### src/rtl/gen_tx_frame.sv
// MIL-STD-1553 transmit frame sequencer: one command word, N data words, then a forced bus-idle gap.
// Define ABORT_EN to add the abort input and aborted status output for early frame termination.
module gen_tx_frame #(
    parameter int unsigned WORD_CYC = 1000,
    parameter int unsigned GAP_CYC  = 200,
    parameter logic [15:0] CW_TX    = 16'hDEF0,
    parameter int unsigned MAX_DW   = 32
) (
    input  logic                        clk,
    input  logic                        rst,
    input  logic                        st,
`ifdef ABORT_EN
    input  logic                        abort,
    output logic                        aborted,
`endif
    input  logic [$clog2(MAX_DW)-1:0]   dw_cnt,
    input  logic [15:0]                 dw_in,
    output logic [$clog2(MAX_DW)-1:0]   dw_addr,
    output logic                        txen,
    output logic [15:0]                 DAT,
    output logic                        sync_cw,
    output logic                        word_stb,
    output logic                        busy,
    output logic                        done
);

    localparam int unsigned AW  = $clog2(MAX_DW);
    localparam int unsigned WcW = (WORD_CYC > 1) ? $clog2(WORD_CYC) : 1;
    localparam int unsigned GcW = (GAP_CYC > 1) ? $clog2(GAP_CYC) : 1;
    localparam logic [WcW-1:0] WcLast = WcW'(WORD_CYC - 1);
    localparam logic [GcW-1:0] GcLast = GcW'(GAP_CYC - 1);

    typedef enum logic [1:0] {StIdle, StCw, StDw, StGap} state_e;

    state_e          state_q, state_d;
    logic [WcW-1:0]  wc_q, wc_d;
    logic [GcW-1:0]  gc_q, gc_d;
    logic [AW-1:0]   kidx_q, kidx_d;
    logic [AW-1:0]   nlast_q, nlast_d;
    logic [AW-1:0]   addr_q, addr_d;
    logic [15:0]     dat_q, dat_d;
    logic            abort_req;

`ifdef ABORT_EN
    assign abort_req = abort;
`else
    assign abort_req = 1'b0;
`endif

    // State register
    always_ff @(posedge clk or posedge rst) begin
        if (rst) begin
            state_q <= StIdle;
            wc_q    <= '0;
            gc_q    <= '0;
            kidx_q  <= '0;
            nlast_q <= '0;
            addr_q  <= '0;
            dat_q   <= '0;
        end else begin
            state_q <= state_d;
            wc_q    <= wc_d;
            gc_q    <= gc_d;
            kidx_q  <= kidx_d;
            nlast_q <= nlast_d;
            addr_q  <= addr_d;
            dat_q   <= dat_d;
        end
    end

    // Next-state logic
    always_comb begin
        state_d = state_q;
        wc_d    = wc_q;
        gc_d    = gc_q;
        kidx_d  = kidx_q;
        nlast_d = nlast_q;
        addr_d  = addr_q;
        dat_d   = dat_q;
        unique case (state_q)
            StIdle: begin
                if (st) begin
                    state_d = StCw;
                    wc_d    = '0;
                    kidx_d  = '0;
                    // dw_cnt=0 wraps to MAX_DW-1, i.e. a full MAX_DW-word frame
                    nlast_d = dw_cnt - AW'(1);
                    addr_d  = '0;
                end
            end
            StCw: begin
                if (abort_req) begin
                    state_d = StGap;
                    gc_d    = '0;
                end else if (wc_q == WcLast) begin
                    state_d = StDw;
                    wc_d    = '0;
                    kidx_d  = '0;
                    dat_d   = dw_in;
                    addr_d  = addr_q + AW'(1);
                end else begin
                    wc_d = wc_q + WcW'(1);
                end
            end
            StDw: begin
                if (abort_req) begin
                    state_d = StGap;
                    gc_d    = '0;
                end else if (wc_q == WcLast) begin
                    wc_d = '0;
                    if (kidx_q == nlast_q) begin
                        state_d = StGap;
                        gc_d    = '0;
                    end else begin
                        kidx_d = kidx_q + AW'(1);
                        dat_d  = dw_in;
                        addr_d = addr_q + AW'(1);
                    end
                end else begin
                    wc_d = wc_q + WcW'(1);
                end
            end
            StGap: begin
                if (gc_q == GcLast) begin
                    state_d = StIdle;
                end else begin
                    gc_d = gc_q + GcW'(1);
                end
            end
            default: state_d = StIdle;
        endcase
    end

    // Outputs decode from registered state only, so st never reaches an output combinationally
    always_comb begin
        txen     = 1'b0;
        DAT      = '0;
        sync_cw  = 1'b0;
        word_stb = 1'b0;
        busy     = 1'b1;
        done     = 1'b0;
        unique case (state_q)
            StIdle: busy = 1'b0;
            StCw: begin
                txen     = 1'b1;
                DAT      = CW_TX;
                sync_cw  = 1'b1;
                word_stb = (wc_q == '0);
            end
            StDw: begin
                txen     = 1'b1;
                DAT      = dat_q;
                word_stb = (wc_q == '0);
            end
            StGap: done = (gc_q == GcLast);
            default: busy = 1'b0;
        endcase
    end

    assign dw_addr = addr_q;

`ifdef ABORT_EN
    logic aborted_q;

    always_ff @(posedge clk or posedge rst) begin
        if (rst) begin
            aborted_q <= 1'b0;
        end else if (state_q == StIdle && st) begin
            aborted_q <= 1'b0;
        end else if ((state_q == StCw || state_q == StDw) && abort) begin
            aborted_q <= 1'b1;
        end
    end

    assign aborted = aborted_q;
`endif

endmodule
### config.mk
export PLATFORM = ihp-sg13g2
export DESIGN_NAME = gen_tx_frame
export DESIGN_NICKNAME = d
export VERILOG_FILES = /design/src/rtl/gen_tx_frame.sv
export SDC_FILE = /design/constraint.sdc
export NUM_CORES = 1
export LEC_CHECK = 0
export ABC_CLOCK_PERIOD_IN_PS = 2000
export BUFFER_PORTS_ARGS = -buffer_cell sg13g2_buf_2
export CORE_ASPECT_RATIO = 0.6
export CORE_MARGIN = 20
export CORE_UTILIZATION = 50
export CTS_CLUSTER_DIAMETER = 100
export DETAILED_ROUTE_END_ITERATION = 7
export PLACE_DENSITY_LB_ADDON = 0.12
export SYNTH_ARGS = -nofsm -noshare
export SYNTH_HDL_FRONTEND = slang
export SYNTH_SLANG_ARGS = --single-unit
export TNS_END_PERCENT = 30
### constraint.sdc
create_clock -name clk -period 2 [get_ports clk]
set_input_delay 0.6 -clock clk [delete_from_list [all_inputs] [get_ports clk]]
set_output_delay 0.6 -clock clk [all_outputs]
set_load 0.02 [all_outputs]
======== Word-level counts from Yosys, hierarchy flattened ========
Cells that the tools add are included.
word-level totals
  flip-flop bits (word level) ............. 51
  input bits .............................. 24
  output and inout bits ................... 26
  word-level logic and storage cells ...... 70
operators by class
  add/sub/neg operators ................... 5
  equal/unequal tests ..................... 13
  multiplexer cells ....................... 32
  reduce and logical (&&, ||, !) cells .... 13
operators with widths
  cell                     number
  $pmux W16 S2             2
  $mux W16                 3
  $mux W5                  7
  $pmux W5 S3              2
  $mux W8                  3
  $mux W10                 2
  $pmux W10 S2             1
  $pmux W8 S2              1
  $ne A2 B2 Y1 const B     7
  $add A10 B1 Y10 const B  1
  $add A5 B1 Y5 const B    2
  $eq A10 B10 Y1 const B   1
  $logic_not A10 Y1        1
  $mux W2                  5
  $reduce_and A5 Y1        2
  $add A8 B1 Y8 const B    1
  $eq A8 B8 Y1 const B     1
  $pmux W2 S4              1
  $reduce_and A4 Y1        2
  $reduce_bool A2 Y1       3
  $eq A5 B5 Y1             1
  $mux W1                  5
  $sub A5 B1 Y5 const B    1
  $eq A2 B2 Y1 const B     2
  other kinds (5)          6

======== Longest topological paths before layout ========
Gate-level depths: netlist of run 1.
  depth after elaboration ................. 4
  depth in mapped cells ................... 7
  depth with buffers taken out ............ 5

======== Worst setup path after synthesis of run 1 ========
No wires, ideal clock.
  path kind ............................... register to output
  from .................................... register state_q[1]
  to ...................................... output port word_stb
  arrival ................................. 0.915 ns
  data required time ...................... 1.400 ns
  slack ................................... 0.485 ns
  cell stages (with the launch flop) ...... 7
  path buffers ............................ 2
  cell sequence ........................... dfrbpq_1 > buf_4 > nor2b_1 > buf_1 > nor2_1 > inv_1 > and4_1
on the way
  longest elaborated chain between the ends .. 3
  elaborated cells on any way between the ends .. 4
  classes of those cells .................. eq/ne (2); mux (1); reduce/logical (1)
ends and longest elaborated chain
  what                                                 RTL line  source
  start, declared                                      35        state_e state_q, state_d;
  start signal, assigned                               53        state_q <= StIdle;
  start signal, assigned                               61        state_q <= state_d;
  $eq A2 B2 Y1 / $eq A2 B1 Y1 (equally long branches)  142       unique case (state_q)
  $reduce_or A2 Y1 (no source line) *                  -
  $mux W1 *                                            -
  end, declared                                        22        output logic word_stb,
Mark *: on every way between the ends. The rest lies on a longest branch, timed or not.

======== Worst setup path in the final report of run 1 ========
  from .................................... register state_q[0]
  to ...................................... output port word_stb
Same word-level chain as after synthesis.

==> results of run 1 <==
==> worst max-delay path, cell delays in order (launching register included) <==
cell,delay [ns]
sg13g2_dfrbpq_1,0.28
sg13g2_nor2b_2,0.23
sg13g2_nor2_1,0.14
sg13g2_inv_1,0.07
sg13g2_and4_1,0.14
sg13g2_buf_2,0.10
==> placed cells by master, fill, tap and decap left out <==
cell / count
sg13g2_nor2_1: 23
sg13g2_xnor2_1: 4
sg13g2_and2_1: 12
sg13g2_nor2b_1: 3
sg13g2_a21o_1: 11
sg13g2_nand4_1: 6
sg13g2_inv_2: 1
sg13g2_nor2b_2: 2
sg13g2_nand2b_1: 5
sg13g2_and4_1: 2
sg13g2_a22oi_1: 8
sg13g2_a21oi_2: 1
sg13g2_a21oi_1: 14
sg13g2_nand3b_1: 8
sg13g2_a221oi_1: 6
sg13g2_nand2_1: 20
sg13g2_nor4_1: 5
sg13g2_buf_1: 24
sg13g2_dfrbpq_1: 51
sg13g2_nand3_1: 14
sg13g2_and3_1: 2
sg13g2_or2_1: 2
sg13g2_nor3_1: 18
sg13g2_xor2_1: 10
sg13g2_mux2_1: 17
sg13g2_inv_1: 28
sg13g2_o21ai_1: 31
sg13g2_or2_2: 1
sg13g2_or4_1: 3
sg13g2_buf_4: 11
sg13g2_or3_1: 1
sg13g2_buf_2: 51
sg13g2_nor4_2: 1
==> area by class of cell <==
type,count,area [um^2]
clock buffer,9,131
clock inverter,5,27.2
fill,523,4050
inverter,24,132
multi-input combinational,230,2440
sequential,51,2500
timing repair buffer,77,666
==> routing by layer <==
metal   vias to the layer above  track usage [%]  wire [um]
Metal1                     1318                -          -
Metal2                     1145             15.3       4870
Metal3                       28             12.7       5030
Metal4                        2                0        100
Metal5                        -                0          8
==> metrics by stage <==
| step | total power [mW] | util [%] | hold WS, ns | setup slack, ns |
|---|---|---|---|---|
| after global placement | 1.63 | 57.6 | 0.283 | 0.425 |
| after detailed placement | 1.64 | 57.6 | 0.288 | 0.339 |
| final | 2.03 | 59.3 | 0.300 | 0.195 |
| after floorplan | 1.59 | - | 0.270 | 0.300 |
| after CTS | 2.04 | 59.2 | 0.301 | 0.0608 |
| after global routing | 2.10 | 59.3 | 0.322 | 0.0686 |
==> logic make-up after synthesis <==
group	after synthesis	synth area share (%)
AND/OR/NAND/NOR	128	22.7
AO/OA/AOI/OAI	71	14.1
flip-flops	51	47.8
buffers and inverters	39	5.59
multiplexers	17	5.91
XOR/XNOR	14	3.89
==> power by group <==
part	total [mW]	internal, mW	switching, mW
clock network	0.410	0.174	0.236
logic	0.154	0.0718	0.0817
registers	1.47	1.42	0.0456
==> state kept, by name (all words and copies together) (netlist names) <==
signal	cells
gc_q	8
dat_q	16
state_q	2
kidx_q	5
wc_q	10
nlast_q	5
dw_addr	5
==> cells in the mapped netlist (all sizes together) <==
| cell type | n | area [um^2] |
|---|---|---|
| nor4 | 6 | 76.2 |
| xnor2 | 4 | 58.1 |
| or3 | 1 | 12.7 |
| a221oi | 6 | 87.1 |
| mux2 | 17 | 308 |
| nand4 | 6 | 65.3 |
| and2 | 12 | 109 |
| nand3 | 14 | 127 |
| nor2b | 5 | 45.4 |
| nor2 | 23 | 167 |
| o21ai | 31 | 281 |
| a22oi | 8 | 86.8 |
| nand3b | 8 | 102 |
| and3 | 2 | 25.4 |
| dfrbpq | 51 | 2500 |
| xor2 | 10 | 145 |
| and4 | 2 | 29.0 |
| a21o | 11 | 140 |
| nand2 | 20 | 145 |
| nor3 | 18 | 163 |
| nand2b | 5 | 45.4 |
| or4 | 3 | 43.5 |
| inv | 24 | 132 |
| a21oi | 15 | 142 |
| buf | 15 | 160 |
| or2 | 3 | 29.0 |
==> worst paths after layout <==
| kind | start | to | depth (start not counted) | slack [ns] |
|---|---|---|---|---|
| min reg2reg | nlast_q[0] | nlast_q[0] | 2 | 0.30 |
| min in group asynchronous | rst | kidx_q[4] | 3 | 0.78 |
| max | state_q[0] | word_stb | 5 | 0.20 |
| min | nlast_q[0] | nlast_q[0] | 2 | 0.30 |
| max in group asynchronous | rst | dat_q[13] | 4 | 0.91 |
| max reg2reg | wc_q[6] | dw_addr[2] | 6 | 0.35 |
==> impl_metrics.py, run 1 <==
metrics = {
    "outcome": {
        "run_status": "completed",
    },
    "die": {
        "dieWidth_um": 172,
        "die_height_um": 119,
        "num_tap_cells": 0,
        "die_area_mm2": 0.0205,
        "io-pin-count": 50,
        "initial_utilization_pct": 52.5,
        "coreArea_mm2": 0.00994,
        "number_of_core_rows": 20,
    },
    "setup_path": {
        "critical_path.max_fanout": 8,
        "crit_path_start_kind": "flop",
        "ws_path_type": "flop to primary output",
        "worst-endpoint-required_ns": 1.40,
        "critPathArrivalTime_ns": 1.20,
        "crit_path_end_kind": "primary output",
    },
    "grt": {
        "initial_antenna_violation_count": 0,
        "first_global_vias": 2687,
        "largest_net_degree_at_the_start_of_global_routing": 9,
        "global_route_total_usage_across_every_layer_pct": 6.93,
        "wire_length_of_the_first_global_routing_pass_um": 16500,
        "grt.overflow.total": 0,
    },
    "clock_tree": {
        "worstSkewPairLatency_ns": 0.24,
        "tritoncts": "built",
        "tritoncts.num_buffers": 9,
        "postCtsResizedCells": 0,
        "post_cts_setup_buffers": 0,
        "clkTransAtPathRegs_ns": 0.05,
        "cts_max_level": 3,
        "cts-hold-fix-buffers": 0,
        "tritoncts_num_sinks": 51,
        "cts-root-buf": "sg13g2_buf_4",
        "clock_path_buffers": 2,
    },
    "route": {
        "remaining_drc_errors": 0,
        "drt-initial-drc-count": 116,
        "wire_per_inst_um": 25.3,
        "route.antenna.remaining_nets": 0,
        "pre_repair_dr_iteration_count": 5,
        "dr_total_vias": 2493,
        "route.detailed.vias_per_inst": 6.30,
        "wl_um": 10000,
    },
    "yosys": {
        "mappedNetlistArea_mm2": 0.00522,
        "netlist_instances": 320,
        "syn-mean-instance-area_um2": 16.3,
        "syn-num-nets": 344,
        "synth-warning-count": 1,
        "post_synth_num_cell_types": 33,
        "synth.ff_latch_count": 51,
        "seq_area_frac_synth_pct": 47.8,
    },
    "layout": {
        "area_growth_syn_to_layout_pct": 12.9,
        "fin_nets": 417,
        "final_design_area_no_fill_mm2": 0.00589,
        "antenna-diode-count": 0,
        "drive_above_1_share_pct": 17.2,
        "layoutNonFillerInstCount": 396,
    },
    "sta": {
        "timing.final.hold_violations": 0,
        "slew_headroom_pct": 85.0,
        "drv_slew": 0,
        "setup_viol": 0,
        "clock_skew_ns": 0.0109,
        "tightestPinTransition_ns": 0.377,
        "final.setup.tns_ns": 0,
        "finalCritPeriodShare_pct": 90.2,
        "max_freq_mhz": 554,
        "final_period_minus_worst_setup_slack_ns": 1.80,
        "rsz0062_at_grt": "no",
        "fanout_violations": 0,
    },
    "power": {
        "power_density_mw_per_mm2": 344,
        "static-leakage-power_nw": 281,
        "ir_drop_mv": 3.09,
    },
    "worst_hold_path": {
        "min-delay-path-class": "flop to flop",
    },
    "placement": {
        "dp.cells": 382,
        "dp_hpwl_um": 7830,
        "place.gp.congestion": 0.479,
        "placed_cell_area_mm2": 0.00573,
        "port_buffers": 49,
    },
    "flow_run": {
        "cap_violations": 0,
    },
}
Note: power is estimated with default switching activity, not from simulation.
==> inputs of run 2 (changes only) <==
Settings changed: CORE_UTILIZATION 50 to 51.
==> run 2 against run 1 <==
Net effect:
- design area increased by 0.55%
- critical path type unchanged
- power shrank 0.28%
- combinational power barely moved
- via count up 2.0%
- sequential share of layout area down 0.23 points
- maximum frequency fell by 0.27%
- final cell count grew 0.76%
- clock skew is 0.0016 ns lower
- largest cell class unchanged
- register-to-register slack improved by 0.11 ns
==> impl_metrics.py, run 2 (synthesis gave the netlist of run 1 again) <==
metrics = {
    "outcome": {
        "run_status": "completed",
    },
    "sta": {
        "final_period_minus_worst_setup_slack_ns": 1.81,
        "rsz0062_at_grt": "no",
        "final.setup.tns_ns": 0,
        "setup_viol": 0,
        "finalCritPeriodShare_pct": 90.5,
        "drv_slew": 0,
        "fanout_violations": 0,
        "max_freq_mhz": 553,
        "slew_headroom_pct": 77.9,
        "timing.final.hold_violations": 0,
        "clock_skew_ns": 0.00929,
        "tightestPinTransition_ns": 0.553,
    },
    "die": {
        "num_tap_cells": 0,
        "number_of_core_rows": 20,
        "dieWidth_um": 171,
        "io-pin-count": 50,
        "coreArea_mm2": 0.00983,
        "initial_utilization_pct": 53.1,
        "die_height_um": 118,
        "die_area_mm2": 0.0202,
    },
    "setup_path": {
        "critPathArrivalTime_ns": 1.21,
        "worst-endpoint-required_ns": 1.40,
        "ws_path_type": "flop to primary output",
        "crit_path_end_kind": "primary output",
        "critical_path.max_fanout": 7,
        "crit_path_start_kind": "flop",
    },
    "layout": {
        "layout.cells.most_common_list": "sg13g2_dfrbpq_1 (51), sg13g2_buf_2 (51), sg13g2_o21ai_1 (31), sg13g2_inv_1 (28), sg13g2_buf_1 (27)",
        "multiInputGateArea_mm2": 0.00243,
        "drive_above_1_share_pct": 16.5,
        "fin_nets": 420,
        "largest_register_ffs": 16,
        "final_design_area_no_fill_mm2": 0.00593,
        "register_area_mm2": 0.00250,
        "fillerInstances": 514,
        "largest_registers": "dat_q: 16 flops, wc_q: 10 flops, gc_q: 8 flops",
        "largest-register": "dat_q",
        "layout_utilization_pct": 60.3,
        "antenna-diode-count": 0,
        "area_growth_syn_to_layout_pct": 13.5,
    },
    "grt": {
        "initial_antenna_violation_count": 0,
        "wire_length_of_the_first_global_routing_pass_um": 16100,
        "first_global_vias": 2651,
        "largest_net_degree_at_the_start_of_global_routing": 9,
        "grt.overflow.total": 0,
        "global_route_total_usage_across_every_layer_pct": 6.85,
    },
    "route": {
        "drt-metal2-wl_um": 4850,
        "route.antenna.remaining_nets": 0,
        "wl_um": 9940,
        "route.detailed.vias_per_inst": 6.37,
        "drt-initial-drc-count": 130,
        "remaining_drc_errors": 0,
        "dr_total_vias": 2542,
        "routed-wl-metal4_um": 146,
        "route.metal3.wl_um": 4950,
        "wire_per_inst_um": 24.9,
        "pre_repair_dr_iteration_count": 4,
    },
    "clock_tree": {
        "postCtsResizedCells": 0,
        "clkTransAtPathRegs_ns": 0.05,
        "cts-root-buf": "sg13g2_buf_4",
        "cts-hold-fix-buffers": 0,
        "worstSkewPairLatency_ns": 0.24,
        "cts_max_level": 3,
        "tritoncts": "built",
        "tritoncts_num_sinks": 51,
        "clock_path_buffers": 2,
        "tritoncts.num_buffers": 9,
        "post_cts_setup_buffers": 0,
    },
    "worst_hold_path": {
        "min-delay-path-class": "flop to flop",
    },
    "power": {
        "static-leakage-power_nw": 274,
        "ir_drop_mv": 2.79,
        "power_density_mw_per_mm2": 341,
    },
    "placement": {
        "place.gp.congestion": 0.485,
        "dp_hpwl_um": 7820,
        "placed_cell_area_mm2": 0.00577,
        "port_buffers": 49,
    },
    "flow_run": {
        "cap_violations": 0,
    },
}
-- run 2: changes by cell type in the layout (fill, tap and decap cells not counted), sizes merged --
cell,change
buf,+3
-- run 2: worst max-delay path, cell delays in order, from the launching register on --
cell,delay (ns)
sg13g2_dfrbpq_1,0.20
sg13g2_nor2b_1,0.23
sg13g2_buf_1,0.22
sg13g2_buf_1,0.14
sg13g2_and2_1,0.10
sg13g2_buf_2,0.10
-- run 2: power by group --
| group | internal (mW) | total, mW | switching, mW |
|---|---|---|---|
| combinational | 0.0717 | 0.155 | 0.0834 |
| sequential | 1.42 | 1.47 | 0.0447 |
| clock | 0.174 | 0.403 | 0.229 |
-- run 2: worst paths after layout --
check,slack [ns],depth (start not counted),end,from
worst max-delay path,0.19,5,DAT[2],state_q[1]
min in group asynchronous,0.70,2,dw_addr[4],rst
worst min-delay path,0.29,2,nlast_q[1],nlast_q[1]
worst min register to register,0.29,2,nlast_q[1],nlast_q[1]
max in group asynchronous,0.92,4,gc_q[4],rst
worst max register to register,0.46,5,dat_q[12],wc_q[6]
-- run 2: final cells by class --
type | instances | area share, %
clock buffer | 9 | 2.20
multi-input combinational | 230 | 41.0
clock inverter | 5 | 0.459
inverter | 24 | 2.23
sequential | 51 | 42.1
timing repair buffer | 80 | 11.9
-- run 2: metrics by stage --
stage               cells  setup WS [ns]  total power [mW]  hold slack [ns]
global placement      385          0.466              1.63            0.284
global route          399          0.109              2.09            0.310
finish                399          0.190              2.02            0.293
detailed placement    385          0.440              1.64            0.281
CTS                   399          0.185              2.03            0.295
floorplan             320          0.300              1.59            0.270
-- run 2: metal layers --
metal / vias to the layer above / part of all wire [%] / global-route usage [%]
Metal4: 0 / 1.5 / 0.0457
Metal5: - / 0 / 0
Metal3: 40 / 50 / 12.1
Metal1: 1327 / - / -
Metal2: 1175 / 49 / 15.6
